--- src/rtl/branch_predictor_if.sv ---
// Fetch-lookup and execute-resolution signals between the pipeline and the branch predictor.
interface branch_predictor_if #(
  parameter int unsigned XLEN        = 32,
  parameter int unsigned BTB_ENTRIES = 16,
  parameter int unsigned CNT_W       = 32
);
  localparam int unsigned IDX = $clog2(BTB_ENTRIES);

  logic [XLEN-1:0]  if_pc;
  logic             pred_taken;
  logic [XLEN-1:0]  pred_next_pc;
  logic [IDX-1:0]   pred_index;

  logic             upd_valid;
  logic [XLEN-1:0]  upd_pc;
  logic [IDX-1:0]   upd_index;
  logic             upd_is_branch;
  logic             upd_is_jump;
  logic             upd_taken;
  logic [XLEN-1:0]  upd_target;
  logic [XLEN-1:0]  upd_pred_next_pc;

  logic             mispredict;
  logic [XLEN-1:0]  redirect_pc;
  logic [CNT_W-1:0] br_count;
  logic [CNT_W-1:0] mispred_count;

  modport master (
    output if_pc, upd_valid, upd_pc, upd_index, upd_is_branch, upd_is_jump,
           upd_taken, upd_target, upd_pred_next_pc,
    input  pred_taken, pred_next_pc, pred_index, mispredict, redirect_pc,
           br_count, mispred_count
  );

  modport slave (
    input  if_pc, upd_valid, upd_pc, upd_index, upd_is_branch, upd_is_jump,
           upd_taken, upd_target, upd_pred_next_pc,
    output pred_taken, pred_next_pc, pred_index, mispredict, redirect_pc,
           br_count, mispred_count
  );
endinterface

--- src/rtl/branch_predictor.sv ---
// Direct-mapped BTB with saturating direction counters and optional gshare indexing.
// IF-stage lookup is combinational; EX-stage outcomes train the table on the clock edge.
module branch_predictor #(
  parameter int unsigned XLEN        = 32,
  parameter int unsigned BTB_ENTRIES = 16,
  parameter int unsigned GHR_BITS    = 0,
  parameter int unsigned CTR_BITS    = 2,
  parameter int unsigned CNT_W       = 32
) (
  input logic              clk,
  input logic              reset,
  branch_predictor_if.slave bp
);
  localparam int unsigned IDX   = $clog2(BTB_ENTRIES);
  localparam int unsigned TAG_W = XLEN - IDX - 2;
  localparam int unsigned GW    = (GHR_BITS == 0) ? 1 : GHR_BITS;
  localparam logic [CTR_BITS-1:0] CTR_WEAK = CTR_BITS'(1) << (CTR_BITS - 1);

  logic [BTB_ENTRIES-1:0] valid_q, valid_d;
  logic [BTB_ENTRIES-1:0] jmp_q, jmp_d;
  logic [TAG_W-1:0]       tag_q [BTB_ENTRIES];
  logic [TAG_W-1:0]       tag_d [BTB_ENTRIES];
  logic [XLEN-1:0]        tgt_q [BTB_ENTRIES];
  logic [XLEN-1:0]        tgt_d [BTB_ENTRIES];
  logic [CTR_BITS-1:0]    ctr_q [BTB_ENTRIES];
  logic [CTR_BITS-1:0]    ctr_d [BTB_ENTRIES];
  logic [GW-1:0]          ghr_q, ghr_d;
  logic [CNT_W-1:0]       br_count_q, br_count_d;
  logic [CNT_W-1:0]       mis_count_q, mis_count_d;

  logic [IDX-1:0]  ghr_ext_c;
  logic [IDX-1:0]  lk_idx_c;
  logic            lk_hit_c;
  logic            lk_taken_c;
  logic            upd_ctrl_c;
  logic            upd_tk_c;
  logic            upd_hit_c;
  logic            upd_mis_c;
  logic [XLEN-1:0] upd_actual_c;

  // History only contributes its low bits when gshare is enabled
  assign ghr_ext_c = (GHR_BITS == 0) ? '0 : IDX'(ghr_q);

  // Fetch lookup
  always_comb begin
    lk_idx_c   = bp.if_pc[IDX+1:2] ^ ghr_ext_c;
    lk_hit_c   = valid_q[lk_idx_c] && (tag_q[lk_idx_c] == bp.if_pc[XLEN-1:IDX+2]);
    lk_taken_c = lk_hit_c && (jmp_q[lk_idx_c] || ctr_q[lk_idx_c][CTR_BITS-1]);
  end

  assign bp.pred_taken   = lk_taken_c;
  assign bp.pred_next_pc = lk_taken_c ? tgt_q[lk_idx_c] : bp.if_pc + XLEN'(4);
  assign bp.pred_index   = lk_idx_c;

  // Execute-stage resolution
  always_comb begin
    upd_ctrl_c   = bp.upd_is_branch || bp.upd_is_jump;
    upd_tk_c     = bp.upd_is_jump || (bp.upd_is_branch && bp.upd_taken);
    upd_actual_c = upd_tk_c ? bp.upd_target : bp.upd_pc + XLEN'(4);
    upd_mis_c    = bp.upd_valid && (upd_actual_c != bp.upd_pred_next_pc);
    upd_hit_c    = valid_q[bp.upd_index] &&
                   (tag_q[bp.upd_index] == bp.upd_pc[XLEN-1:IDX+2]);
  end

  assign bp.mispredict    = upd_mis_c;
  assign bp.redirect_pc   = upd_actual_c;
  assign bp.br_count      = br_count_q;
  assign bp.mispred_count = mis_count_q;

  // Table training, history and statistics
  always_comb begin
    valid_d     = valid_q;
    jmp_d       = jmp_q;
    tag_d       = tag_q;
    tgt_d       = tgt_q;
    ctr_d       = ctr_q;
    ghr_d       = ghr_q;
    br_count_d  = br_count_q;
    mis_count_d = mis_count_q;

    if (bp.upd_valid) begin
      if (upd_ctrl_c && upd_hit_c) begin
        if (upd_tk_c) begin
          if (ctr_q[bp.upd_index] != '1)
            ctr_d[bp.upd_index] = ctr_q[bp.upd_index] + CTR_BITS'(1);
          tgt_d[bp.upd_index] = bp.upd_target;
        end else if (ctr_q[bp.upd_index] != '0) begin
          ctr_d[bp.upd_index] = ctr_q[bp.upd_index] - CTR_BITS'(1);
        end
        jmp_d[bp.upd_index] = bp.upd_is_jump;
      end else if (upd_ctrl_c && upd_tk_c) begin
        valid_d[bp.upd_index] = 1'b1;
        tag_d[bp.upd_index]   = bp.upd_pc[XLEN-1:IDX+2];
        tgt_d[bp.upd_index]   = bp.upd_target;
        jmp_d[bp.upd_index]   = bp.upd_is_jump;
        ctr_d[bp.upd_index]   = CTR_WEAK;
      end else if (!upd_ctrl_c && upd_hit_c) begin
        valid_d[bp.upd_index] = 1'b0;
      end

      if ((GHR_BITS != 0) && bp.upd_is_branch)
        ghr_d = GW'({ghr_q, bp.upd_taken});
      if (upd_ctrl_c && (br_count_q != '1))
        br_count_d = br_count_q + CNT_W'(1);
      if (upd_mis_c && (mis_count_q != '1))
        mis_count_d = mis_count_q + CNT_W'(1);
    end
  end

  always_ff @(posedge clk or posedge reset) begin
    if (reset) begin
      valid_q     <= '0;
      jmp_q       <= '0;
      tag_q       <= '{default: '0};
      tgt_q       <= '{default: '0};
      ctr_q       <= '{default: '0};
      ghr_q       <= '0;
      br_count_q  <= '0;
      mis_count_q <= '0;
    end else begin
      valid_q     <= valid_d;
      jmp_q       <= jmp_d;
      tag_q       <= tag_d;
      tgt_q       <= tgt_d;
      ctr_q       <= ctr_d;
      ghr_q       <= ghr_d;
      br_count_q  <= br_count_d;
      mis_count_q <= mis_count_d;
    end
  end
endmodule

--- src/flat_wrapper.sv ---
// flat-port wrapper written by rule: the top's interface ports become plain ports
module branch_predictor_flat 
#(
  parameter int unsigned XLEN        = 32,
  parameter int unsigned BTB_ENTRIES = 16,
  parameter int unsigned GHR_BITS    = 0,
  parameter int unsigned CTR_BITS    = 2,
  parameter int unsigned CNT_W       = 32
)
  (clk, reset, bp_if_pc, bp_upd_valid, bp_upd_pc, bp_upd_index, bp_upd_is_branch, bp_upd_is_jump, bp_upd_taken, bp_upd_target, bp_upd_pred_next_pc, bp_pred_taken, bp_pred_next_pc, bp_pred_index, bp_mispredict, bp_redirect_pc, bp_br_count, bp_mispred_count);
  branch_predictor_if #(.XLEN(XLEN), .BTB_ENTRIES(BTB_ENTRIES), .CNT_W(CNT_W)) bp_i ();
  input logic clk;
  input logic reset;
  input wire logic [$bits(bp_i.if_pc)-1:0] bp_if_pc;
  input wire logic [$bits(bp_i.upd_valid)-1:0] bp_upd_valid;
  input wire logic [$bits(bp_i.upd_pc)-1:0] bp_upd_pc;
  input wire logic [$bits(bp_i.upd_index)-1:0] bp_upd_index;
  input wire logic [$bits(bp_i.upd_is_branch)-1:0] bp_upd_is_branch;
  input wire logic [$bits(bp_i.upd_is_jump)-1:0] bp_upd_is_jump;
  input wire logic [$bits(bp_i.upd_taken)-1:0] bp_upd_taken;
  input wire logic [$bits(bp_i.upd_target)-1:0] bp_upd_target;
  input wire logic [$bits(bp_i.upd_pred_next_pc)-1:0] bp_upd_pred_next_pc;
  output wire logic [$bits(bp_i.pred_taken)-1:0] bp_pred_taken;
  output wire logic [$bits(bp_i.pred_next_pc)-1:0] bp_pred_next_pc;
  output wire logic [$bits(bp_i.pred_index)-1:0] bp_pred_index;
  output wire logic [$bits(bp_i.mispredict)-1:0] bp_mispredict;
  output wire logic [$bits(bp_i.redirect_pc)-1:0] bp_redirect_pc;
  output wire logic [$bits(bp_i.br_count)-1:0] bp_br_count;
  output wire logic [$bits(bp_i.mispred_count)-1:0] bp_mispred_count;
  assign bp_i.if_pc = bp_if_pc;
  assign bp_i.upd_valid = bp_upd_valid;
  assign bp_i.upd_pc = bp_upd_pc;
  assign bp_i.upd_index = bp_upd_index;
  assign bp_i.upd_is_branch = bp_upd_is_branch;
  assign bp_i.upd_is_jump = bp_upd_is_jump;
  assign bp_i.upd_taken = bp_upd_taken;
  assign bp_i.upd_target = bp_upd_target;
  assign bp_i.upd_pred_next_pc = bp_upd_pred_next_pc;
  assign bp_pred_taken = bp_i.pred_taken;
  assign bp_pred_next_pc = bp_i.pred_next_pc;
  assign bp_pred_index = bp_i.pred_index;
  assign bp_mispredict = bp_i.mispredict;
  assign bp_redirect_pc = bp_i.redirect_pc;
  assign bp_br_count = bp_i.br_count;
  assign bp_mispred_count = bp_i.mispred_count;
  branch_predictor #(.XLEN(XLEN), .BTB_ENTRIES(BTB_ENTRIES), .GHR_BITS(GHR_BITS), .CTR_BITS(CTR_BITS), .CNT_W(CNT_W)) u_core (.clk(clk), .reset(reset), .bp(bp_i));
endmodule
--- config.mk ---
export PLATFORM = ihp-sg13g2
export DESIGN_NAME = branch_predictor_flat
export DESIGN_NICKNAME = d
export VERILOG_FILES = /design/src/rtl/branch_predictor_if.sv /design/src/rtl/branch_predictor.sv /design/src/flat_wrapper.sv
export SDC_FILE = /design/constraint.sdc
export NUM_CORES = 2
export LEC_CHECK = 0
export ABC_AREA = 1
export BUFFER_PORTS_ARGS = -buffer_cell sg13g2_buf_1
export CAP_MARGIN = 25
export CORE_ASPECT_RATIO = 1.1
export CORE_MARGIN = 24
export CORE_UTILIZATION = 60
export DETAILED_ROUTE_END_ITERATION = 10
export PLACE_DENSITY = 0.9
export REMOVE_ABC_BUFFERS = 1
export SLEW_MARGIN = 20
export SYNTH_ARGS = -nofsm -noshare
export SYNTH_HDL_FRONTEND = slang
export SYNTH_SLANG_ARGS = --single-unit
--- constraint.sdc ---
create_clock -name clk -period 67.7 [get_ports clk]
set_input_delay 13.54 -clock clk [delete_from_list [all_inputs] [get_ports clk]]
set_output_delay 13.54 -clock clk [all_outputs]
set_load 0.02 [all_outputs]
==> key figures <==
STA
  • RSZ-0062 raised after global routing: false
  • Max-fanout violation count: 1
  • Fin crit period: 32.35 ns
  • Max-slew violation count: 0
  • Clock skew: 0.03337 ns
  • Achievable Freq: 30.91 MHz
  • Fin Setup TNS: 0 ns
  • Tcrit/Tclk final: 0.4778
  • Final Hold Vio Count: 0
  • Slew margin rel.: 0.7176
  • Slew @ Worst Pin: between 0.7 and 0.8 ns
  • Final setup fails: 0

Power
  • PwrDens: approximately 18 nW/um^2
  • Max VDD drop: 0.7003 mV
  • Total leakage power: 4029 nW

Setup path
  • CP startpoint: bp_if_pc[5]
  • Slowest CP cell: nor2_1
  • Arrival @ worst endpoint: 18.81 ns
  • Worst path max stage delay: 0.29 ns
  • Worst r2r src: u_core.bp.mispred_count[1]
  • Worst Path Required: 54.16 ns
  • Worst reg-to-reg path cell count: 33
  • Crit Path Category: input port to output port
  • Most Frequent Cell on Critical Path: nand2_2
  • Crit path launch type: input port
  • RR Endpoint: u_core.bp.mispred_count[14]
  • Worst-path fanout max: 8
  • Reg-to-reg slack, setup: 63.59 ns
  • Setup crit end kind: output port

Layout
  • Synthesis-to-layout area growth: 12.41%
  • Commonest non-fill, non-tap cell in the layout: buf_1
  • Most frequent cells in the layout: buf_1, dfrbpq_1, nand2_1
  • Nets@finish: roughly 6,900
  • Fraction of layout cells with a size suffix above 1: 0.04956
  • Design area: around 110,000 um^2

Clocking
  • Root Buffer: buf_16
  • Hold-fix buffers at CTS: 0
  • Post CTS Setup Buffer Count: 0
  • Total CTS buffers: 181
  • Max H-tree Level: 5
  • CTS max path bufs: 4
  • Clock Pin Slew Worst Setup and Hold Paths: 0.02 ns
  • Post-CTS sizing: 0
  • Num Clock Sinks: 1,056
  • CTS tree: done
  • Skew-Pair Late Insertion Delay: 0.43 ns

Floorplanning
  • Initial Util: 0.6048
  • Die width: between 400 and 500 um
  • Die Area: 200,000 um^2
  • Row count: 110
  • N_taps: 0
  • Chip Height: about 470 um
  • Core area: 158,100 um^2
  • IO Count: between 200 and 300

Drt
  • Final wirelength: 283,700 um
  • Via/cell ratio: 8.167
  • DRT antenna net count: 0
  • DR WL/cell: ~42 um
  • DRT Pass-1 Iters: 5
  • Post-route DRC violation count: 0
  • Starting DRT DRC Count: between 7,000 and 8,000
  • Routed via count: 55,063

Global route
  • First-pass GRT wire length: between 400,000 and 500,000 um
  • Initial antenna violation count: 11
  • Global route total overflow: 0
  • Vias in the first global route: 50,744
  • Largest net degree at the start of global routing: 17
  • Total GRT Usage: 0.1774

Synthesis
  • Synth Register Bits: between 1,000 and 1,500
  • Mapped Area: 95,610 um^2
  • Yosys warning total: 1
  • Synth Instances: 5,973
  • Seq/Total Area, Yosys: 0.5412
  • Synthesized area per cell: roughly 16 um^2
  • Netlist cell types: 35

Min path
  • Hold Path Origin: u_core.bp.br_count[11]
  • Hold Crit Depth: 1
  • Hold/Removal Path Class: flip-flop to flip-flop
  • Worst Hold End: u_core.bp.br_count[11]

Placed design
  • Port Buffers: ~270
  • Post-DP Area: 99,060 um^2
  • HPWL after DPL: 204,400 um
  • Routability Congestion: 0.6530

Job
  • Maximum Capacitance Violations: 0

Status
  • Failing checks: max-fanout violations
  • Outcome: finished, violations left
[logic make-up (layout without fill, tap and decap cells)]
family,Yosys count,count (layout),share of synthesized area
compound gates,2026,2026,0.2093
flops,1056,1056,0.5412
buf+inv,783,1549,0.06397
other cells,0,3,0
simple gates,2018,2018,0.1718
xor+xnor,90,90,0.01367
[cell type report]
cell class | count | area (um^2)
repair buffers | 1162 | 8433
multi-input cells | 4134 | 37760
clock buffers | 185 | 8392
fillers | 6572 | 50600
inverters | 202 | 1139
flip-flops and latches | 1056 | 51730
diodes | 3 | 16.33
[power by group]
group	internal (mW)	switching (mW)
clock network	0.398	0.201
registers	1.03	0.0715
logic	0.0720	0.128
total	1.49	0.400
[flip-flops by register name (all words and copies together) (netlist names)]
register,count
u_core.tag_q,416
u_core.jmp_q,16
u_core.bp.br_count,32
u_core.tgt_q,512
u_core.valid_q,16
u_core.ctr_q,32
u_core.bp.mispred_count,32
[layer usage]
layer	GRT usage	part of all wire	routed length, um
Metal2	0.3910	0.38	107700
Metal5	0.01030	0.026	7344
Metal3	0.2718	0.42	120600
Metal4	0.05206	0.17	48110
[worst max-delay path, delay by kind of cell]
| kind | cells | cell delay (ns) |
|---|---|---|
| compound gates | 1 | 0.06 |
| simple gates | 27 | 3.80 |
| buf+inv | 8 | 1.14 |
| xor+xnor | 1 | 0.26 |
[worst max path at each step]
| stage | end | depth (start not counted) |
|---|---|---|
| after floorplan | bp_pred_next_pc[30] | 10 |
| after global placement | bp_pred_next_pc[31] | 37 |
| after detailed placement | bp_pred_next_pc[31] | 37 |
| after CTS | bp_pred_next_pc[31] | 37 |
| after global routing | bp_pred_next_pc[31] | 37 |
| final | bp_pred_next_pc[31] | 37 |
[through the flow]
stage | util | cells | total power [mW] | setup slack (ns) | hold slack (ns)
2_1_floorplan | - | 5392 | 1.263 | 32.88 | 0.2663
3_3_place_gp | 0.6267 | 6554 | 1.263 | 35.68 | 0.2754
3_5_place_dp | 0.6267 | 6554 | 1.278 | 35.64 | 0.2784
4_1_cts | 0.6798 | 6739 | 1.878 | 35.62 | 0.2856
5_1_grt | 0.6799 | 6742 | 1.934 | 35.16 | 0.2941
6_report | 0.6799 | 6742 | 1.899 | 35.35 | 0.2820
[synth_stat cells (all sizes together)]
cell            n  area (um^2)
a21o           21        266.7
a21oi         734         6659
a221oi         80         1161
a22oi         626         6791
and2           21        190.5
and3            6        76.20
buf           580         4961
dfrbpq       1056        51730
dlygate4sd2     1        14.52
inv           202         1139
nand2         899         6851
nand2b         32        290.3
nand3         169         1533
nand3b         14        177.8
nand4          82        892.7
nor2          633         4630
nor2b          66        696.7
nor3           53        553.4
nor4           22        239.5
o21ai         565         5126
or2             2        18.14
or4            19        275.8
xnor2          59        856.4
xor2           31        450.0
Power figures use the tool's default switching activity.
